### src/rtl/uart_rx_frame_assembler.sv
// uart_rx_frame_assembler
//   Sits behind the RX bit sampler. Collects start + DATA_BITS data bits
//   (LSB first) + optional parity + stop into one character, checks parity,
//   stop bit and break, and offers the result through a single-entry
//   valid/ready holding register with overrun detection.
//
// Parameters
//   DATA_BITS   data bits per frame (5..8)
//   PARITY_EN   1 = one parity bit follows the data bits
//   PARITY_ODD  1 = odd parity, 0 = even parity
//
// Ports
//   clk, rst_n      clock, asynchronous active-low reset
//   start_detected  1-cycle pulse: start bit seen by the sampler
//   bit_valid       1-cycle pulse: bit_sample holds a new mid-bit sample
//   bit_sample      sampled line value
//   rx_ready        consumer accepts rx_data when rx_valid=1
//   rx_data         received character, unused upper bits are 0
//   rx_valid        character and flags valid, held until accepted
//   parity_err      parity mismatch for the held character
//   frame_err       stop bit sampled 0 for the held character
//   break_det       data, parity (if enabled) and stop all 0
//   overrun_err     1-cycle pulse: completed frame dropped, register full
//   frame_done      1-cycle pulse: stop bit consumed
//   busy            FSM not idle
module uart_rx_frame_assembler #(
    parameter int DATA_BITS  = 8,
    parameter int PARITY_EN  = 0,
    parameter int PARITY_ODD = 0
) (
    input  logic       clk,
    input  logic       rst_n,
    input  logic       start_detected,
    input  logic       bit_valid,
    input  logic       bit_sample,
    input  logic       rx_ready,
    output logic [7:0] rx_data,
    output logic       rx_valid,
    output logic       parity_err,
    output logic       frame_err,
    output logic       break_det,
    output logic       overrun_err,
    output logic       frame_done,
    output logic       busy
);

    typedef enum logic [1:0] {
        IDLE,
        DATA,
        PARITY,
        STOP
    } state_t;

    localparam logic [2:0] LAST_BIT = 3'(DATA_BITS - 1);
    localparam logic       PAR_EN   = (PARITY_EN != 0);
    localparam logic       PAR_ODD  = (PARITY_ODD != 0);

    state_t     state;
    state_t     state_next;
    logic [2:0] bit_cnt;
    logic [7:0] shift_reg;
    logic       parity_bit;

    logic       last_data_bit;
    logic       frame_complete;
    logic       calc_parity_err;
    logic       calc_frame_err;
    logic       calc_break;
    logic       accept;

    assign last_data_bit  = (bit_cnt == LAST_BIT);
    // The stop-bit bit_valid cycle; results become visible one clock later.
    assign frame_complete = (state == STOP) && bit_valid;
    assign accept         = rx_valid && rx_ready;
    assign busy           = (state != IDLE);

    // Evaluated in the stop-bit cycle: bit_sample is the stop bit itself.
    // Even parity errors on XOR=1, odd on XOR=0, hence the extra XOR with PAR_ODD.
    assign calc_parity_err = PAR_EN && ((^shift_reg) ^ parity_bit ^ PAR_ODD);
    assign calc_frame_err  = !bit_sample;
    assign calc_break      = (shift_reg == 8'h00) && !(PAR_EN && parity_bit) && !bit_sample;

    always_ff @(posedge clk or negedge rst_n) begin
        if (!rst_n) begin
            state <= IDLE;
        end else begin
            state <= state_next;
        end
    end

    always_comb begin
        state_next = state;
        case (state)
            IDLE: begin
                if (start_detected) begin
                    state_next = DATA;
                end
            end
            DATA: begin
                if (bit_valid && last_data_bit) begin
                    state_next = PAR_EN ? PARITY : STOP;
                end
            end
            PARITY: begin
                if (bit_valid) begin
                    state_next = STOP;
                end
            end
            STOP: begin
                if (bit_valid) begin
                    state_next = IDLE;
                end
            end
            default: state_next = IDLE;
        endcase
    end

    always_ff @(posedge clk or negedge rst_n) begin
        if (!rst_n) begin
            bit_cnt     <= '0;
            shift_reg   <= '0;
            parity_bit  <= 1'b0;
            rx_data     <= '0;
            rx_valid    <= 1'b0;
            parity_err  <= 1'b0;
            frame_err   <= 1'b0;
            break_det   <= 1'b0;
            overrun_err <= 1'b0;
            frame_done  <= 1'b0;
        end else begin
            frame_done  <= frame_complete;
            overrun_err <= frame_complete && rx_valid && !rx_ready;

            case (state)
                IDLE: begin
                    // Clearing here keeps bits from a previous frame out of
                    // the unused upper positions.
                    if (start_detected) begin
                        bit_cnt    <= '0;
                        shift_reg  <= '0;
                        parity_bit <= 1'b0;
                    end
                end
                DATA: begin
                    if (bit_valid) begin
                        shift_reg[bit_cnt] <= bit_sample;
                        bit_cnt            <= last_data_bit ? 3'd0 : bit_cnt + 3'd1;
                    end
                end
                PARITY: begin
                    if (bit_valid) begin
                        parity_bit <= bit_sample;
                    end
                end
                default: ;
            endcase

            // Load wins over a same-cycle accept so rx_valid stays high.
            if (frame_complete && (!rx_valid || rx_ready)) begin
                rx_data    <= shift_reg;
                rx_valid   <= 1'b1;
                parity_err <= calc_parity_err;
                frame_err  <= calc_frame_err;
                break_det  <= calc_break;
            end else if (accept) begin
                rx_valid <= 1'b0;
            end
        end
    end

endmodule

### config.mk
export PLATFORM = ihp-sg13g2
export DESIGN_NAME = uart_rx_frame_assembler
export DESIGN_NICKNAME = d
export VERILOG_FILES = /design/src/rtl/uart_rx_frame_assembler.sv
export SDC_FILE = /design/constraint.sdc
export NUM_CORES = 1
export LEC_CHECK = 0
export ABC_CLOCK_PERIOD_IN_PS = 1850
export BUFFER_PORTS_ARGS = -buffer_cell sg13g2_buf_4
export CAP_MARGIN = 30
export CORE_MARGIN = 25
export CORE_UTILIZATION = 50
export DETAILED_ROUTE_END_ITERATION = 8
export PLACE_DENSITY = 0.74
export SYNTH_ARGS = -nofsm -noshare
export SYNTH_HDL_FRONTEND = slang
export SYNTH_SLANG_ARGS = --single-unit
### constraint.sdc
create_clock -name clk -period 1.85 [get_ports clk]
set_input_delay 0 -clock clk [delete_from_list [all_inputs] [get_ports clk]]
set_output_delay 0 -clock clk [all_outputs]
set_load 0.01 [all_outputs]
==> results of run 1 <==
## worst min-delay path, cell delays in order
cell,delay (ns)
buf_4,0.06
nand2b_1,0.08
nor2_1,0.04
## cell usage in the layout (no fill, tap or decap), drive strengths merged
master        n
nand3         5
nor4          1
nor2          4
nand4         6
inv          15
nand2b        3
or2           2
and4          1
buf          36
xnor2         1
tielo         1
nor2b         4
and2          1
a221oi        6
dlygate4sd3   1
nand3b        7
dfrbpq       26
nand2         5
o21ai         8
a21o          8
mux2         12
nor3          1
or3           3
## per-stage QoR
step / util / power (W) / worst slack [ns] / instances / hold slack (ns)
floorplan: - / 0.00152 / 0.983 / 128 / 0.0970
global placement: 0.599 / 0.00169 / 0.773 / 149 / 0.209
detailed placement: 0.599 / 0.00171 / 0.749 / 149 / 0.208
CTS: 0.616 / 0.00187 / 0.708 / 157 / 0.00489
global route: 0.616 / 0.00197 / 0.620 / 157 / 0.00303
finish: 0.616 / 0.00186 / 0.704 / 157 / 0.0131
## metal layers
layer	track usage	up-vias	routed length, um
Metal3	0.0572	21	1620
Metal5	0	-	0
Metal2	0.106	443	2110
Metal1	-	524	-
Metal4	0	0	111
## cell type report
class / instances / area [um^2]
clock buffer: 5 / 45.4
tie: 1 / 7.26
clock inverter: 2 / 10.9
fill: 247 / 1690
inverter: 13 / 70.8
sequential: 26 / 1270
timing repair buffer: 32 / 379
multi-input combinational: 78 / 929
## how the worst max path moves through the flow
stage                                        end  slack [ns]  cells past startpoint
after floorplan           rx_data[2]$_DFFE_PN0P_        0.98                      5
after global placement    rx_data[4]$_DFFE_PN0P_        0.77                      4
after detailed placement  rx_data[1]$_DFFE_PN0P_        0.75                      4
after CTS                 rx_data[4]$_DFFE_PN0P_        0.71                      4
after global routing      rx_data[1]$_DFFE_PN0P_        0.62                      4
final                     rx_data[1]$_DFFE_PN0P_        0.70                      4
## repair_timing
action / in CTS / in global routing
endpoints found under the hold margin: 5 / 0
hold buffers: 1 / 0
setup buffers: 0 / 0
## logic make-up (layout without fill, tap and decap cells)
kind of cell / count (synthesis) / count (layout) / synth area share
simple gates: 43 / 43 / 0.181
flops: 26 / 26 / 0.529
buf+inv: 23 / 52 / 0.0821
compound gates: 22 / 22 / 0.109
mux: 12 / 12 / 0.0904
other cells: 1 / 1 / 0.00301
xor+xnor: 1 / 1 / 0.00603
## power breakdown
group / total, W / internal (W) / switching (W)
sequential: 0.00113 / 0.00103 / 0.0000987
combinational: 0.000558 / 0.000309 / 0.000249
clock: 0.000170 / 0.0000577 / 0.000112
==> run metrics, run 1 <==
routed length per instance 24.5 um; RSZ-0062 raised after global routing false; Power Density 684 mW/mm^2; worst reg2reg path depth 4; Cell variety after synth 25; Final Hold Viols 0; Final min period 1.15 ns; CTS buffer count 5; critical path fanouts, max 8; fmax 873 MHz; WP data required 1.93 ns; CP Data Arrival Time 1.23 ns; initial core utilization 0.546; Post-Syn Nets 134; GRT overflow 0; Max-Cap Viols 0; CTS Root Cell buf_2; Peak supply drop 3100 uV; Max stage delay on crit path about 0.26 ns; Die Area 0.0143 mm^2; P_leak 117 nW; largest net degree at the start of global routing 9; vias per cell 6.29; Post-Place Cell Area around 0.0026 mm^2; R2R Setup Slk 0.70 ns; Die Y 119 um; P&R area growth vs syn 12.8%; First-pass DRT Iterations 4; Hold Crit Start rx_ready; Least-Margin Pin Slew 0.203 ns; initial antenna violation count 0; post-synth top area cell dfrbpq_1; most frequent cells after synthesis dfrbpq_1 (26), inv_1 (13), mux2_1 (12); share of layout cells above drive strength 1 0.166; Setup CP Type flop to flop; CP Buf/Inv Count 1; WHS Path Cells 3; period utilization 0.619; routability cong. slightly below 0.5; Fin Clk Skew 0.0164 ns; vias post-DR 988; Cell Chain, Critical Path nand3_1 -> nor2b_2 -> buf_1 -> mux2_1; top-count cell post-synth dfrbpq_1; Resize count post-CTS 0; Die Wd 119 um; Gate Count Post-Synth 128; final WL between 3000 and 4000 um; CP Capture Type flop; buffer levels on the longest clock path 2; mean post-synth cell area 18.8 um^2; number of global-route vias before repair 1006; DP HPWL 3130 um; well-tap cell count 0; core outline area ~0.0044 mm^2; Critical R2R Launch state[1]$_DFFE_PN0P_; Yosys warnings 1; slowest library cell on the worst path dfrbpq_1; family with the most delay on the worst path simple AND/OR/NAND/NOR gates; Final Setup Violations 0; IO Count 21; Total GRT Usage 0.0394; Reg-to-Reg End rx_data[1]$_DFFE_PN0P_; Skew-Pair Late Insertion Delay 0.21 ns; post-route cell area between 0.002 and 0.003 mm^2; #FFs+latches synth 26; main flop type after synthesis dfrbpq_1; antenna diode count 0; net count reported at finish 163; final slew viol count 0; Synth area leaders dfrbpq_1 (53%), mux2_1 (9.0%), a21o_1 (4.2%), nand3b_1 (3.7%), a221oi_1 (3.6%); status completed; Setup crit start kind flop; setup TNS 0 ns; CTS HTree Levels 2; CP Launch Point state[1]$_DFFE_PN0P_; CTS tree built; Synth top area share 0.529; sequential fraction of the synthesis area 0.529; worst hold path type primary input to flop; Core Rows 17; Buffers on Ports 19; Detail Route Antenna Nets 0; drc violations 0; DR iter-0 viols 66; max-fanout violation count 0; synthesized area 0.00241 mm^2; slew margin rel. 0.919; Clock transition at path regs 0.08 ns; first-pass GRT wire length 6300 um; CTS Sinks 26; WHS Endpoint overrun_err$_DFF_PN0_
Note: power is estimated with default switching activity, not from simulation.
==> run 2: changes to the inputs <==
- ABC_CLOCK_PERIOD_IN_PS: 1850 -> 900
- PLACE_DENSITY: 0.74 -> 0.77
- clock period: 1.85 -> 0.9 ns (I/O delays scaled with it)
==> run 2 against run 1 <==
Effect of this change:
- critical path depth rose by 2
- clock skew is 0.0058 ns lower
- largest power group unchanged
- first-iteration DRC count increased by 15%
- setup slack worse by 0.67 ns
- count of clock-buffer cells in the layout did not move
- flip-flop and latch count unchanged
- clock power is 100% higher
- non-clock buffer count rose by 6
- total power grew 110%
- wire length grew 6.7%
- register-to-register slack worse by 0.67 ns
- highest routed layer unchanged
==> run metrics, run 2 (synthesis gave the netlist of run 1 again) <==
status completed (unchanged); period utilization 0.960; P_leak 114 nW (was 117 nW); Least-Margin Pin Slew 0.208 ns (was 0.203 ns); routed length per instance 25.1 um (was 24.5 um); IO Count 21 (unchanged); Clock transition at path regs 0.07 ns (was 0.08 ns); most frequent cells in the layout dfrbpq_1 (23), buf_4 (21), inv_1 (14), mux2_1 (12), buf_1 (11) (was dfrbpq_1 (26), buf_4 (19), inv_1 (15), mux2_1 (12), buf_1 (12)); part of the power in combinational logic 0.321 (was 0.301); Power Density 1380 mW/mm^2 (was 684 mW/mm^2); R2R Setup Slk 0.04 ns (was 0.70 ns); critical path fanouts, max 8 (unchanged); sequential cell area 0.00128 mm^2 (was 0.00127 mm^2); Final min period roughly 0.86 ns; multi-input logic area 938 um^2 (was 929 um^2); Die Area 0.0143 mm^2 (unchanged); well-tap cell count 0 (unchanged); max-fanout violation count 0 (unchanged); Critical R2R Launch state[0]$_DFFE_PN0P_ (was state[1]$_DFFE_PN0P_); GRT Metal3 Usage 0.0714 (was 0.0572); CTS tree built (unchanged); net count reported at finish 169 (was 163); core outline area 0.00441 mm^2 (unchanged); Final Hold Viols 0 (unchanged); Final Setup Violations 0 (unchanged); vias per cell 6.39 (was 6.29); Peak supply drop 8210 uV (was 3100 uV); routability cong. 0.512 (was 0.496); buffer levels on the longest clock path 2 (unchanged); Die Wd 119 um (unchanged); largest net degree at the start of global routing 9 (unchanged); Buffers on Ports 19 (unchanged); DR iter-0 viols 76 (was 66); P_int 0.00297 W (was 0.00140 W); CTS Root Cell buf_2 (unchanged); register share of total power 0.591 (was 0.608); CTS HTree Levels 2 (unchanged); CP Launch Point rx_ready (was state[1]$_DFFE_PN0P_); WP data required 0.99 ns (was 1.93 ns); drc violations 0 (unchanged); Util after Layout 0.646 (was 0.616); worst hold path type primary input to flop (unchanged); Sw Share 0.248 (was 0.247); worst reg2reg path depth 5 (was 4); CP Capture Type flop (unchanged); CTS Sinks 26 (unchanged); Setup CP Type primary input to flop (was flop to flop); commonest non-fill, non-tap cell in the layout dfrbpq_1 (unchanged); Metal4 Track Usage GR 0 (unchanged); post-CTS setup buffer count 0 (unchanged); Metal2 Resource Use GR 0.104 (was 0.106); GRT overflow 0 (unchanged); Fill cells 230 (was 247); slew margin rel. 0.917 (was 0.919); First-pass DRT Iterations 4 (unchanged); clock share of power 0.088 (was 0.091); Max-Cap Viols 0 (unchanged); DP HPWL 3260 um (was 3130 um); Setup crit start kind primary input (was flop); number of global-route vias before repair 1053 (was 1006); initial antenna violation count 0 (unchanged); P&R area growth vs syn 18.4% (was 12.8%); vias post-DR 1042 (was 988); WHS Path Cells 3 (unchanged); CP Data Arrival Time 0.95 ns (was 1.23 ns); sw power 0.000978 W (was 0.000460 W); final WL 4100 um (was 3840 um); GRT busiest layer Metal2 (unchanged); Hold Crit Start bit_sample (was rx_ready); fmax 1160 MHz; setup TNS 0 ns (unchanged); first-pass GRT wire length 6680 um (was 6300 um); initial core utilization 0.546 (unchanged); Fin Clk Skew 0.0106 ns (was 0.0164 ns); Total GRT Usage 0.0430 (was 0.0394); WHS Endpoint frame_err$_DFFE_PN0P_ (was overrun_err$_DFF_PN0_); Die Y 119 um (unchanged); share of layout cells above drive strength 1 0.233 (was 0.166); CTS buffer count 5 (unchanged); Reg-to-Reg End shift_reg[2]$_DFFE_PN0P_ (was rx_data[1]$_DFFE_PN0P_); Core Rows 17 (unchanged); final slew viol count 0 (unchanged); Detail Route Antenna Nets 0 (unchanged); RSZ-0062 raised after global routing false (unchanged); Skew-Pair Late Insertion Delay 0.21 ns (about the same); antenna diode count 0 (unchanged)
## run 2: repair_timing
action	4_1_cts	5_1_grt
endpoints found under the setup margin	0	15
hold buffers	1	1
gates resized for setup	0	8
endpoints found under the hold margin	3	2
## run 2: how the worst max path moves through the flow
stage / endpoint
final: rx_data[1]$_DFFE_PN0P_
after global routing: rx_data[1]$_DFFE_PN0P_
after CTS: shift_reg[7]$_DFFE_PN0P_
after detailed placement: shift_reg[7]$_DFFE_PN0P_
after global placement: shift_reg[5]$_DFFE_PN0P_
after floorplan: rx_data[2]$_DFFE_PN0P_
## run 2: layout make-up
cell class	instances	share of cell area
Timing Repair Buffer	38	0.174
Tie cell	1	0.00255
Clock inverter	2	0.00382
Clock buffer	5	0.0159
Sequential cell	26	0.449
Multi-Input combinational cell	78	0.329
Inverter	13	0.0255
## run 2: power by group through the flow
| stage | registers [W] | logic (W) | clock network, W |
|---|---|---|---|
| 2_1_floorplan | 0.00230 | 0.000815 | 0 |
| 3_3_place_gp | 0.00235 | 0.00120 | 0 |
| 3_5_place_dp | 0.00236 | 0.00123 | 0 |
| 4_1_cts | 0.00233 | 0.00125 | 0.000363 |
| 5_1_grt | 0.00237 | 0.00140 | 0.000407 |
| 6_report | 0.00233 | 0.00127 | 0.000347 |
## run 2: critical path: stages
cell and delay, ns:
buf_4 0.06, dlygate4sd3_1 0.36, nand2b_1 0.10, nor2b_2 0.16, buf_8 0.12, mux2_1 0.15
## run 2: metal layers
metal   share of wire  wire length [um]
Metal2           0.50              2060
Metal3           0.47              1910
Metal4          0.031               128
Metal5              0                 0
## run 2: metrics by stage
step / hold slack, ns / setup slack [ns] / std cells / area [um^2] / total power, W
finish: 0.0390 / 0.0359 / 163 / 2850 / 0.00394
global route: 0.0226 / 0.00307 / 163 / 2850 / 0.00418
CTS: 0.00606 / 0.0169 / 162 / 2810 / 0.00394
detailed placement: 0.221 / 0.0260 / 154 / 2730 / 0.00360
global placement: 0.218 / 0.0746 / 154 / 2730 / 0.00354
floorplan: 0.0970 / 0.0326 / 128 / 2410 / 0.00312
==> run 3: changes to the inputs <==
- CORE_UTILIZATION: 50 -> 30
- PLACE_DENSITY: 0.77 -> 0.5
==> run 3 against run 2 <==
Effect of this change:
- die area increased by 37%
- clock power increased by 34%
- design area rose by 2.1%
- first-iteration DRC count down 34%
- highest routed layer unchanged
- non-clock buffer count up 10
- core utilization down 27 points
- fmax grew 1.6%
- largest power group unchanged
==> run metrics, run 3 (synthesis gave the netlist of run 1 again) <==
status completed (unchanged); slowest library cell on the worst path dfrbpq_2 (was dlygate4sd3_1); P&R area growth vs syn 20.9% (was 18.4%); CP Launch Point bit_cnt[1]$_DFFE_PN0P_ (was rx_ready); share of layout cells above drive strength 1 0.202 (was 0.233); Max stage delay on crit path 0.21 ns (was 0.36 ns); CP endpoint shift_reg[0]$_DFFE_PN0P_ (was rx_data[1]$_DFFE_PN0P_); IO Count 21 (unchanged); Die Y 140 um (was 119 um); final WL 4320 um (was 4100 um); max-fanout violation count 0 (unchanged); CP Data Arrival Time 0.93 ns (was 0.95 ns); Final min period 0.851 ns (was 0.864 ns); DR iter-0 viols 50 (was 76); RSZ-0062 raised after global routing true (was false); Core Rows 23 (was 17); Die Area 0.0195 mm^2 (was 0.0143 mm^2); routed length per instance 24.9 um (was 25.1 um); Peak supply drop 9360 uV (was 8210 uV); Skew-Pair Late Insertion Delay 0.20 ns (was 0.21 ns); Final Hold Viols 0 (unchanged); period utilization 0.945 (was 0.960); Detail Route Antenna Nets 0 (unchanged); Final Setup Violations 0 (unchanged); GRT overflow 0 (unchanged); slew margin rel. 0.901 (was 0.917); buffer levels on the longest clock path 2 (unchanged); CTS Sinks 26 (unchanged); Post-Layout Cell Count 173 (was 163); DP HPWL 3410 um (was 3260 um); R2R Setup Slk 0.05 ns (was 0.04 ns); vias per cell 5.95 (was 6.39); initial core utilization 0.312 (was 0.546); Die Wd 140 um (was 119 um); Clock transition at path regs 0.05 ns (was 0.07 ns); CTS buffer count 5 (unchanged); P_leak 316 nW (was 114 nW); First-pass DRT Iterations 4 (unchanged); Setup crit start kind flop (was primary input); net count reported at finish 179 (was 169); Least-Margin Pin Slew 0.247 ns (was 0.208 ns); final slew viol count 0 (unchanged); Buffers on Ports 19 (unchanged); routability cong. 0.490 (was 0.512); setup TNS 0 ns (unchanged); Fin Clk Skew 0.00774 ns (was 0.0106 ns); Setup CP Type flop to flop (was primary input to flop); antenna diode count 0 (unchanged); CTS tree built (unchanged); Power Density 1410 mW/mm^2 (was 1380 mW/mm^2); Placed Cells incl. Taps 156 (was 154); Total GRT Usage 0.0311 (was 0.0430); core outline area 0.00772 mm^2 (was 0.00441 mm^2); fmax 1180 MHz (was 1160 MHz); first-pass GRT wire length 6750 um (was 6680 um); Cell Chain, Critical Path buf_1 -> or3_1 -> a221oi_1 -> o21ai_1 (was buf_4 -> dlygate4sd3_1 -> nand2b_1 -> nor2b_2 -> buf_8 -> mux2_1); most frequent cells in the layout buf_4 (27), dfrbpq_1 (23), buf_1 (23), inv_1 (15), mux2_1 (12) (was dfrbpq_1 (23), buf_4 (21), inv_1 (14), mux2_1 (12), buf_1 (11)); WP data required 0.98 ns (was 0.99 ns); Fill cells 488 (was 230); worst reg2reg path depth 4 (was 5); CP Capture Type flop (unchanged); CTS HTree Levels 2 (unchanged); Reg-to-Reg End shift_reg[0]$_DFFE_PN0P_ (was shift_reg[2]$_DFFE_PN0P_); worst hold path type primary input to flop (unchanged); Critical R2R Launch bit_cnt[1]$_DFFE_PN0P_ (was state[0]$_DFFE_PN0P_); vias post-DR 1030 (was 1042); CTS Root Cell buf_4 (was buf_2); critical path fanouts, max 8 (unchanged); initial antenna violation count 0 (unchanged); largest net degree at the start of global routing 9 (unchanged); well-tap cell count 0 (unchanged); drc violations 0 (unchanged); Max-Cap Viols 0 (unchanged); number of global-route vias before repair 1066 (was 1053); commonest non-fill, non-tap cell in the layout buf_4 (was dfrbpq_1)
==> run 3: repair_timing <==
action	4_1_cts	5_1_grt
endpoints found under the hold margin	0	1
setup buffers	1	8
pin swaps	0	1
gates resized for setup	2	7
hold buffers	0	1
cloned	0	0
endpoints found under the setup margin	11	17
==> run 3: layer usage <==
layer	share of wire	routed length, um	up-vias	global-route usage
Metal1	-	-	557	-
Metal2	0.51	2190	464	0.0730
Metal3	0.48	2070	9	0.0534
Metal4	0.010	45	0	0
Metal5	0	0	-	0
==> run 3: power by group <==
part | switching (W) | total, W | internal, W
combinational | 0.000564 | 0.00130 | 0.000739
sequential | 0.000201 | 0.00234 | 0.00214
clock | 0.000253 | 0.000466 | 0.000212
==> run 3: area by class of cell <==
class                      count  area (um^2)  area share
timing repair buffer          48          535       0.184
inverter                      13         70.8      0.0243
clock buffer                   5         72.6      0.0249
clock inverter                 2         10.9     0.00374
sequential                    26         1280       0.440
multi-input combinational     78          934       0.321
tie                            1         7.26     0.00249
==> run 3: metrics by stage <==
step                setup slack [ns]  hold WS [ns]  area (um^2)   util  power [W]
floorplan                     0.0326        0.0970         2410      -    0.00312
CTS                           0.0220       0.00130         2810  0.364    0.00406
detailed placement           -0.0265         0.210         2720  0.352    0.00359
finish                        0.0495       0.00742         2910  0.377    0.00411
global placement              0.0294         0.210         2720  0.352    0.00356
global route                -0.00994       0.00882         2910  0.377    0.00436
==> run 3: worst min-delay path by stage <==
stage | start | end | slack, ns | cells past startpoint
floorplan | rst_n | bit_cnt[0]$_DFFE_PN0P_ | 0.1 | 0
global placement | rst_n | shift_reg[1]$_DFFE_PN0P_ | 0.21 | 1
detailed placement | rst_n | shift_reg[1]$_DFFE_PN0P_ | 0.21 | 1
CTS | rst_n | shift_reg[1]$_DFFE_PN0P_ | 0.001 | 1
global route | rx_ready | overrun_err$_DFF_PN0_ | 0.009 | 3
finish | rx_ready | overrun_err$_DFF_PN0_ | 0.007 | 3
==> run 3: critical path: cells and delay by family (launching register included) <==
kind,cells,cell delay [ns]
simple gates,1,0.16
flops,1,0.21
buf+inv,1,0.09
compound gates,2,0.27
